### config.mk
export PLATFORM = ihp-sg13g2
export DESIGN_NAME = obstacle_field_flat
export DESIGN_NICKNAME = d
export VERILOG_FILES = /design/src/rtl/obstacle_pkg.sv /design/src/rtl/obstacle_field_if.sv /design/src/rtl/lfsr16.sv /design/src/rtl/obstacle_field.sv /design/src/flat_wrapper.sv
export SDC_FILE = /design/constraint.sdc
export NUM_CORES = 1
export LEC_CHECK = 0
export BUFFER_PORTS_ARGS = -buffer_cell sg13g2_buf_1
export CORE_MARGIN = 20
export CORE_UTILIZATION = 60
export CTS_CLUSTER_SIZE = 7
export DETAILED_ROUTE_END_ITERATION = 10
export MAX_ROUTING_LAYER = Metal4
export PLACE_DENSITY = 0.91
export SYNTH_ARGS = -nofsm -noshare
export SYNTH_HDL_FRONTEND = slang
export SYNTH_SLANG_ARGS = --single-unit
### constraint.sdc
create_clock -name clk -period 5.2 [get_ports clk]
set_clock_uncertainty 0.15 [all_clocks]
set_input_delay 0 -clock clk [delete_from_list [all_inputs] [get_ports clk]]
set_output_delay 0 -clock clk [all_outputs]
set_load 0.05 [all_outputs]
### src/rtl/obstacle_pkg.sv
// Shared definitions for the runner's pseudo-random generators and scroll timing.
package obstacle_pkg;

  localparam int unsigned LFSR_W    = 16;
  // Taps 16,14,13,11 of a right-shifting Fibonacci LFSR map to bits 0,2,3,5.
  localparam logic [LFSR_W-1:0] LFSR_TAPS = 16'h002D;
  localparam logic [LFSR_W-1:0] LFSR_SEED = 16'hACE1;

  localparam int unsigned PERIOD_W  = 32;

  // Keep the low `lanes` bits and guarantee at least one free lane.
  function automatic logic [LFSR_W-1:0] make_passable(input logic [LFSR_W-1:0] row,
                                                      input int unsigned lanes);
    logic [LFSR_W-1:0] mask;
    logic [LFSR_W-1:0] r;
    mask = LFSR_W'((32'd1 << lanes) - 32'd1);
    r    = row & mask;
    if (r == mask) r &= ~(16'd1 << (lanes - 1));
    return r;
  endfunction

endpackage

### src/rtl/obstacle_field_if.sv
// Field-to-consumer bundle: pause control in, field contents and scroll timing out.
interface obstacle_field_if
  import obstacle_pkg::*;
#(
  parameter int unsigned LANES = 3,
  parameter int unsigned DEPTH = 4
);
  logic                   en;
  logic [LANES*DEPTH-1:0] rows;
  logic                   tick;
  logic [PERIOD_W-1:0]    period;

  modport master (input en, output rows, output tick, output period);
  modport slave  (output en, input rows, input tick, input period);
endinterface

### src/rtl/lfsr16.sv
// 16-bit Fibonacci LFSR, free-running every non-reset clock; loads seed on reset.
module lfsr16
  import obstacle_pkg::*;
(
  input  logic              clk,
  input  logic              rst,
  input  logic [LFSR_W-1:0] seed,
  output logic [LFSR_W-1:0] q
);
  logic [LFSR_W-1:0] r_q;

  always_ff @(posedge clk) begin
    if (rst) r_q <= seed;
    else     r_q <= {^(r_q & LFSR_TAPS), r_q[LFSR_W-1:1]};
  end

  assign q = r_q;
endmodule

### src/rtl/obstacle_field.sv
// Scrolling obstacle field: spawns LFSR rows separated by GAP empty rows and
// ramps the scroll period down to END_CYCLES; en=0 freezes everything but the LFSR.
module obstacle_field
  import obstacle_pkg::*;
#(
  parameter int unsigned       LANES        = 3,
  parameter int unsigned       DEPTH        = 4,
  parameter int unsigned       START_CYCLES = 60_000_000,
  parameter int unsigned       END_CYCLES   = 30_000_000,
  parameter int unsigned       STEP         = 500_000,
  parameter int unsigned       GAP          = 1,
  parameter logic [LFSR_W-1:0] SEED         = LFSR_SEED
) (
  input  logic              clk,
  input  logic              rst,
  obstacle_field_if.master  bus
);
  localparam logic [PERIOD_W-1:0] P_START  = PERIOD_W'(START_CYCLES);
  localparam logic [PERIOD_W-1:0] P_END    = PERIOD_W'(END_CYCLES);
  localparam logic [PERIOD_W-1:0] P_STEP   = PERIOD_W'(STEP);
  localparam logic [PERIOD_W-1:0] P_GAP    = PERIOD_W'(GAP);
  // One extra bit so END_CYCLES+STEP cannot wrap.
  localparam logic [PERIOD_W:0]   P_THRESH = (PERIOD_W+1)'(END_CYCLES) + (PERIOD_W+1)'(STEP);

  logic [LFSR_W-1:0]               w_lfsr;
  logic                            w_term;
  logic [LANES-1:0]                w_new_row;
  logic [PERIOD_W-1:0]             r_count;
  logic [PERIOD_W-1:0]             r_period;
  logic [PERIOD_W-1:0]             r_gap;
  logic                            r_tick;
  logic [DEPTH-1:0][LANES-1:0]     r_rows;

  lfsr16 u_lfsr (
    .clk  (clk),
    .rst  (rst),
    .seed (SEED),
    .q    (w_lfsr)
  );

  assign w_term    = bus.en && (r_count == r_period - 1'b1);
  assign w_new_row = LANES'(make_passable((r_gap != '0) ? '0 : w_lfsr, LANES));

  always_ff @(posedge clk) begin
    if (rst) begin
      r_count  <= '0;
      r_period <= P_START;
      r_gap    <= '0;
      r_tick   <= 1'b0;
      r_rows   <= '0;
    end else begin
      r_tick <= 1'b0;
      if (w_term) begin
        r_count <= '0;
        r_tick  <= 1'b1;
        r_rows  <= {r_rows[DEPTH-2:0], w_new_row};
        r_gap   <= (r_gap != '0) ? r_gap - 1'b1 : P_GAP;
        if (r_period > P_END)
          r_period <= ({1'b0, r_period} > P_THRESH) ? r_period - P_STEP : P_END;
      end else if (bus.en) begin
        r_count <= r_count + 1'b1;
      end
    end
  end

  assign bus.rows   = r_rows;
  assign bus.tick   = r_tick;
  assign bus.period = r_period;
endmodule
### src/flat_wrapper.sv
// flat-port wrapper written by rule: the top's interface ports become plain ports
module obstacle_field_flat import obstacle_pkg::*;
#(
  parameter int unsigned       LANES        = 3,
  parameter int unsigned       DEPTH        = 4,
  parameter int unsigned       START_CYCLES = 60_000_000,
  parameter int unsigned       END_CYCLES   = 30_000_000,
  parameter int unsigned       STEP         = 500_000,
  parameter int unsigned       GAP          = 1,
  parameter logic [LFSR_W-1:0] SEED         = LFSR_SEED
)
  (clk, rst, bus_en, bus_rows, bus_tick, bus_period);
  obstacle_field_if #(.LANES(LANES), .DEPTH(DEPTH)) bus_i ();
  input  logic clk;
  input  logic rst;
  input wire logic [$bits(bus_i.en)-1:0] bus_en;
  output wire logic [$bits(bus_i.rows)-1:0] bus_rows;
  output wire logic [$bits(bus_i.tick)-1:0] bus_tick;
  output wire logic [$bits(bus_i.period)-1:0] bus_period;
  assign bus_i.en = bus_en;
  assign bus_rows = bus_i.rows;
  assign bus_tick = bus_i.tick;
  assign bus_period = bus_i.period;
  obstacle_field #(.LANES(LANES), .DEPTH(DEPTH), .START_CYCLES(START_CYCLES), .END_CYCLES(END_CYCLES), .STEP(STEP), .GAP(GAP), .SEED(SEED)) u_core (.clk(clk), .rst(rst), .bus(bus_i));
endmodule
==> reports/summary.txt, run 1 <==
Die W -> 195 um
Static Leak -> 517 nW
Startpoint kind of the worst setup timing path -> register
Transition time at the pin with the least slew margin -> 0.643 ns
Overall power -> 2.59 mW
CP Data Arrival Time -> 3.15 ns
Final sum of negative setup slack -> 0 ns
Avg Vias per Cell -> 6.28
Setup repair after global routing missed its margin -> no
FMAX -> 0.327 GHz
Worst max-slew margin expressed relative to the limit -> 74.4%
Well tap count -> 0
Final antenna diode count -> 0
Metal4 Wirelength -> 1.51 mm
Total setup violations reported at the end of the flow -> 0
Count of input and output buffers -> 42
Inst Count DP -> 1082
Pin count of the biggest net entering global routing -> 17
Cell taking the most area after synthesis -> dfrbpq_1
Post-detailed-placement half-perimeter wirelength -> 20.5 mm
Detailed Routing Iterations Pass 1 -> 5
Clock tree from TritonCTS -> done
Violated checks -> fanout limit
Antenna violations before repair -> 0
Detailed Route WL -> 28.1 mm
Total power divided by cell area -> 155 nW/um^2
DR WL/cell -> 24.6 um
I/O pins -> 48
Vias in the first global route -> 7023
Clock insertion delay at the later pin of the skew report -> 0.37 ns
# Max-Cap Violations -> 0
Max H-tree Level -> 5
Outcome -> finished with violations
Data required time at the worst endpoint -> 5.30 ns
Worst-case setup margin in the final layout -> 2.15 ns
CTS Buffer Depth -> 3
Layout cell share with drive strength beyond 1 -> 6.22%
Global-route wire length before repair -> 44.6 mm
Kind of end point of the critical path -> register
Initial drt markers -> 488
Number of sinks handled by clock tree synthesis -> 120
Global placement routability congestion -> 0.610
DP Worst Slack -> 2.26 ns
Metal2 WL -> 14.5 mm
Power dissipated by switching net loads -> 0.412 mW
Type of the worst setup path -> register to register
Post-route DRC -> 0
Synth cell types -> 34
Path type of the worst min-delay path -> input pin to register
Die height -> 195 um
Fill cells -> 1048
Number of hold-slack violations in the final timing report -> 0
Hold WS -> 0.0941 ns
Fin crit period -> 3.05 ns
Number of nets still failing antenna checks after routing -> 0
Switching part of the total power -> 15.9%
Post-Syn Instances -> 943
Number of rows created at floorplan -> 40
Maximum fanout along the worst path -> 8
Relative contribution of the clock network to total power -> 49.5%
Number of max-fanout violations in the final report -> 1
Root buffer selected by CTS -> buf_8
Count of nets after finishing -> 1138
Non-filler instance count after layout -> 1141
Post-route clock period utilization -> 58.7%
Initial Utilization -> 61.6%
Clock buffer count from CTS -> 49
Syn Area/Cell -> 15.2 um^2
Routed vias -> 7166
Cell area after technology mapping -> 14400 um^2
Area overhead of the layout relative to synthesis -> 16.2%
Largest cells by area after synthesis -> dfrbpq_1 41%, nor2_1 4.8%, xnor2_1 4.2%
Worst-path clk slew -> 0.02 ns
Total of warnings raised by yosys -> 1
Internal cell power -> 2.18 mW
Number of max-slew violations in the final report -> 0
Proportion of netlist area held by the largest area contributor -> 41.0%
Sequential area share after synthesis -> 41.0%
FF+latch count, synth -> 120
Die ar. -> 37900 um^2
Global-route usage over all layers -> 13.6%
Part of the power in registers -> 48.5%
Core box area -> 23300 um^2
Total length of routed Metal3 wires -> 12.1 mm
Maximum vdd drop -> 0.00271 V
Remaining global-route overflow -> 0
Power share of the combinational group -> 2.0%
[cells in the mapped netlist]
cell type	n
buf_4	12
and3_1	9
nand3_1	42
a21o_1	4
or4_1	14
tiehi	1
nand2b_1	14
o21ai_1	60
nor2b_1	59
nor3_2	7
buf_1	62
nor4_2	14
a221oi_1	9
or2_1	24
inv_1	27
nand2_1	68
a22oi_1	3
tielo	1
or3_1	10
xnor2_1	42
buf_2	13
buf_8	9
nand3b_1	11
nor4_1	33
mux2_1	33
dfrbpq_1	120
nor3_1	42
xor2_1	22
and2_1	14
and4_1	15
a21oi_1	27
nand4_1	26
nor2_1	95
nand2_2	1
[layer usage]
layer	global-route usage (%)	part of all wire (%)
Metal4	0.221	5.4
Metal3	15.0	43
Metal2	25.1	52
Metal5	-	0
[cell families after synthesis]
| group | count (synthesis) | share of synthesized area (%) |
|---|---|---|
| AOI/OAI and AO/OA | 103 | 6.99 |
| xor gates and xnor gates | 64 | 6.47 |
| other | 2 | 0.101 |
| DFF | 120 | 41.0 |
| and+or+nand+nor | 498 | 33.6 |
| buffers and inverters | 123 | 7.67 |
| muxes | 33 | 4.17 |
[through the flow]
stage	utilization, %	area, um^2
5_1_grt	71.6	16700
2_1_floorplan	-	15200
4_1_cts	71.6	16700
3_5_place_dp	64.8	15100
3_3_place_gp	64.8	15100
6_report	71.6	16700
[cell usage in the layout, fill, tap and decap left out, types with 10 or more instances in the layout]
master	synthesis	final
a21oi_1	27	27
and2_1	14	14
and4_1	15	15
buf_1	62	112
buf_16	0	16
buf_8	9	33
dfrbpq_1	120	120
inv_1	27	35
mux2_1	33	33
nand2_1	68	68
nand2b_1	14	14
nand3_1	42	42
nand3b_1	11	11
nand4_1	26	26
nor2_1	95	95
nor2b_1	59	59
nor3_1	42	42
nor4_1	33	33
nor4_2	14	14
o21ai_1	60	60
or2_1	24	24
or3_1	10	10
or4_1	14	14
tiehi	1	120
xnor2_1	42	42
xor2_1	22	22
[area by class of cell]
class | instances | area, um^2 | share of cell area, %
tie cells | 125 | 907 | 5.44
repair buffers | 114 | 846 | 5.07
multi-input cells | 698 | 7360 | 44.1
clock inverters | 8 | 43.5 | 0.261
clock buffers | 49 | 1500 | 9.02
flip-flops and latches | 120 | 5880 | 35.2
inverters | 27 | 147 | 0.881
[critical path, cell delays in order, from the launching register on]
cell	delay [ns]
dfrbpq_1	0.24
nor4_2	0.29
and4_1	0.23
buf_1	0.17
and4_1	0.26
xor2_1	0.11
nor4_2	0.23
nand4_1	0.45
buf_1	0.24
buf_1	0.16
buf_1	0.17
o21ai_1	0.12
and2_1	0.10
[power groups by stage]
stage | clock network (mW) | logic, mW | registers (mW)
after floorplan | 0 | 0.0402 | 1.26
after global placement | 0 | 0.0472 | 1.26
after detailed placement | 0 | 0.0484 | 1.26
after CTS | 1.29 | 0.0503 | 1.26
after global routing | 1.34 | 0.0591 | 1.26
final | 1.28 | 0.0526 | 1.26
[sequential cells by signal, summed over array words and instances, names as in the netlist]
register           cells
u_core.r_count        32
u_core.r_gap          32
u_core.bus.period     27
u_core.u_lfsr.q       16
u_core.bus.rows       12
u_core.bus.tick        1
[timing repair]
item / in CTS / in global routing
resized for setup: 0 / 0
setup buffers: 0 / 0
hold buffers: 2 / 0
endpoints found under the hold margin: 28 / 0
[worst paths after layout]
check,slack (ns),startpoint,cells after the start,to
min,0.09,bus_en,4,u_core.r_count[0]
min reg2reg,0.11,u_core.u_lfsr.q[4],1,u_core.u_lfsr.q[3]
max reg2reg,2.15,u_core.bus.period[5],12,u_core.bus.period[15]
max,2.15,u_core.bus.period[5],12,u_core.bus.period[15]
(Power assumes the default switching activity.)
==> run 2: changes to the inputs <==
==> constraint.sdc (replaced) <==
create_clock -name clk -period 3.1 [get_ports clk]
set_clock_uncertainty 0.15 [all_clocks]
set_input_delay 0 -clock clk [delete_from_list [all_inputs] [get_ports clk]]
set_output_delay 0 -clock clk [all_outputs]
set_load 0.05 [all_outputs]
==> run 2 against run 1 <==
The flow still finishes with violations (fanout limit). Clock-buffer cell count stayed put. Total power is 68% higher. Sequential power is 67% higher. Register-to-register slack worse by 1.9 ns. Critical path type unchanged. Critical endpoint is now u_core.r_gap[15]. Largest power group unchanged.
==> reports/summary.txt, run 2 (synthesis results as in run 1) <==
Outcome -> finished with violations (unchanged)
Violated checks -> fanout limit (unchanged)
Clock insertion delay at the later pin of the skew report -> 0.37 ns (about the same)
Root buffer selected by CTS -> buf_8 (unchanged)
Worst-case setup margin in the final layout -> 0.220 ns (was 2.15 ns)
Vias in the first global route -> 7160 (was 7023)
Global-route usage over all layers -> 14.2% (was 13.6%)
# Max-Cap Violations -> 0 (unchanged)
DP Worst Slack -> 0.317 ns (was 2.26 ns)
Core box area -> 23300 um^2 (unchanged)
Transition time at the pin with the least slew margin -> 0.477 ns (was 0.643 ns)
Worst-path clk slew -> 0.02 ns (about the same)
Initial Utilization -> 61.6% (unchanged)
Die W -> 195 um (unchanged)
Startpoint kind of the worst setup timing path -> register (unchanged)
CP Data Arrival Time -> 2.98 ns (was 3.15 ns)
Maximum fanout along the worst path -> 8 (unchanged)
Fin crit period -> 2.88 ns (was 3.05 ns)
Relative contribution of the clock network to total power -> 49.5% (about the same)
Max H-tree Level -> 5 (unchanged)
Global placement routability congestion -> 0.609 (was 0.610)
Layout cell share with drive strength beyond 1 -> 6.16% (was 6.22%)
Number of rows created at floorplan -> 40 (unchanged)
Metal2 WL -> 15.2 mm (was 14.5 mm)
FMAX -> 0.347 GHz (was 0.327 GHz)
Clock tree from TritonCTS -> done (unchanged)
Number of nets still failing antenna checks after routing -> 0 (unchanged)
Worst path buffer plus inverter count -> 2 (was 4)
I/O pins -> 48 (unchanged)
Initial drt markers -> 586 (was 488)
Total setup violations reported at the end of the flow -> 0 (unchanged)
Routed vias -> 7330 (was 7166)
DR WL/cell -> 25.6 um (was 24.6 um)
Well tap count -> 0 (unchanged)
Total of cells resized after clock tree synthesis -> 0 (unchanged)
Post-route DRC -> 0 (unchanged)
Post-route clock period utilization -> 92.9% (was 58.7%)
Post-detailed-placement half-perimeter wirelength -> 20.8 mm (was 20.5 mm)
Power share of the combinational group -> 2.1% (was 2.0%)
Setup repair after global routing missed its margin -> no (unchanged)
Clock buffer count from CTS -> 49 (unchanged)
Kind of end point of the critical path -> register (unchanged)
Most frequent standard cell in the layout excluding fill and tap cells -> buf_1
Path type of the worst min-delay path -> register to register (was input pin to register)
Global-route wire length before repair -> 46.6 mm (was 44.6 mm)
Avg Vias per Cell -> 6.36 (was 6.28)
Metal4 Wirelength -> 2.36 mm (was 1.51 mm)
Pin count of the biggest net entering global routing -> 17 (unchanged)
Area overhead of the layout relative to synthesis -> 16.8% (was 16.2%)
Count of nets after finishing -> 1149 (was 1138)
Data required time at the worst endpoint -> 3.20 ns (was 5.30 ns)
Top cell family by delay on the critical path -> simple AND/OR/NAND/NOR gates (unchanged)
Final sum of negative setup slack -> 0 ns (unchanged)
Detailed Route WL -> 29.5 mm (was 28.1 mm)
Critical path's largest stage delay -> 0.33 ns (was 0.45 ns)
Static Leak -> 513 nW (was 517 nW)
Number of sinks handled by clock tree synthesis -> 120 (unchanged)
Number of max-slew violations in the final report -> 0 (unchanged)
Ordered list of cells on the worst path -> nor4_2 > nand4_1 > buf_1 > o21ai_1 > nand4_1 > nor4_2 > nand3_1 > buf_1 > nor4_1 > mux2_1 (was nor4_2 > and4_1 > buf_1 > and4_1 > xor2_1 > nor4_2 > nand4_1 > buf_1 > buf_1 > buf_1 > o21ai_1 > and2_1)
Detailed Routing Iterations Pass 1 -> 5 (unchanged)
Antenna violations before repair -> 0 (unchanged)
Worst max-slew margin expressed relative to the limit -> 81.0% (was 74.4%)
Overall power -> 4.35 mW (was 2.59 mW)
Die ar. -> 37900 um^2 (unchanged)
Final antenna diode count -> 0 (unchanged)
Total power divided by cell area -> 260 nW/um^2 (was 155 nW/um^2)
Count of input and output buffers -> 42 (unchanged)
Maximum vdd drop -> 0.00395 V (was 0.00271 V)
Part of the power in registers -> 48.4% (was 48.5%)
Switching part of the total power -> 16.1% (was 15.9%)
Remaining global-route overflow -> 0 (unchanged)
Type of the worst setup path -> register to register (unchanged)
CTS Buffer Depth -> 3 (unchanged)
Standard cell with the maximum stage delay on the critical path -> nand4_1 (unchanged)
Die height -> 195 um (unchanged)
Total length of routed Metal3 wires -> 11.9 mm (was 12.1 mm)
Commonest non-fill, non-tap cells in the layout -> 123 x buf_1, 120 x dfrbpq_1, 120 x tiehi (was 120 x dfrbpq_1, 120 x tiehi, 112 x buf_1)
Number of max-fanout violations in the final report -> 1 (unchanged)
Number of hold-slack violations in the final timing report -> 0 (unchanged)
Internal cell power -> 3.65 mW (was 2.18 mW)
Power dissipated by switching net loads -> 0.699 mW (was 0.412 mW)
run 2: worst reg2reg max path: stages (launching register included):
cell and delay (ns):
dfrbpq_1 0.24, nor4_2 0.26, nand4_1 0.33, buf_1 0.20
o21ai_1 0.13, nand4_1 0.23, nor4_2 0.24, nand3_1 0.31
buf_1 0.26, nor4_1 0.21, mux2_1 0.21
run 2: metrics by stage:
| stage | hold WS [ns] | utilization [%] | instance area [um^2] | instances |
|---|---|---|---|---|
| 6_report | 0.109 | 72.0 | 16800 | 1152 |
| 5_1_grt | 0.113 | 72.0 | 16800 | 1152 |
| 4_1_cts | 0.0989 | 72.0 | 16800 | 1152 |
| 3_5_place_dp | 0.102 | 65.2 | 15200 | 1093 |
| 3_3_place_gp | 0.0867 | 65.2 | 15200 | 1093 |
| 2_1_floorplan | -0.0282 | - | 15200 | 1066 |
run 2: layout make-up:
| class | count | area [um^2] |
|---|---|---|
| multi-input combinational | 698 | 7360 |
| sequential | 120 | 5880 |
| timing repair buffer | 125 | 925 |
| inverter | 27 | 147 |
| fill | 1034 | 6530 |
| clock inverter | 8 | 43.5 |
| clock buffer | 49 | 1500 |
| tie | 125 | 907 |
run 2: power by group through the flow:
stage,clock [mW],combinational [mW],sequential (mW)
global route,2.24,0.0999,2.11
floorplan,0,0.0674,2.12
finish,2.15,0.0907,2.11
detailed placement,0,0.0822,2.12
CTS,2.16,0.0851,2.11
global placement,0,0.0797,2.12
run 2: final timing paths:
| kind | from | end | slack, ns | cells past startpoint |
|---|---|---|---|---|
| setup / recovery | u_core.bus.period[5] | u_core.r_gap[15] | 0.22 | 10 |
| hold reg to reg | u_core.u_lfsr.q[4] | u_core.u_lfsr.q[3] | 0.11 | 1 |
| hold / removal | u_core.u_lfsr.q[4] | u_core.u_lfsr.q[3] | 0.11 | 1 |
| setup reg to reg | u_core.bus.period[5] | u_core.r_gap[15] | 0.22 | 10 |
run 2: layer usage:
| layer | track usage (%) | share of wire (%) | vias to the layer above |
|---|---|---|---|
| Metal1 | - | - | 3623 |
| Metal2 | 26.8 | 51 | 3330 |
| Metal3 | 14.8 | 41 | 377 |
| Metal4 | 0.872 | 8.0 | 0 |
| Metal5 | - | 0 | - |
run 2: timing repair:
item                                   in CTS  in global routing
setup buffers                               0                  0
setup endpoints to repair                   0                  0
endpoints found under the hold margin      20                  0
hold buffers                                2                  0
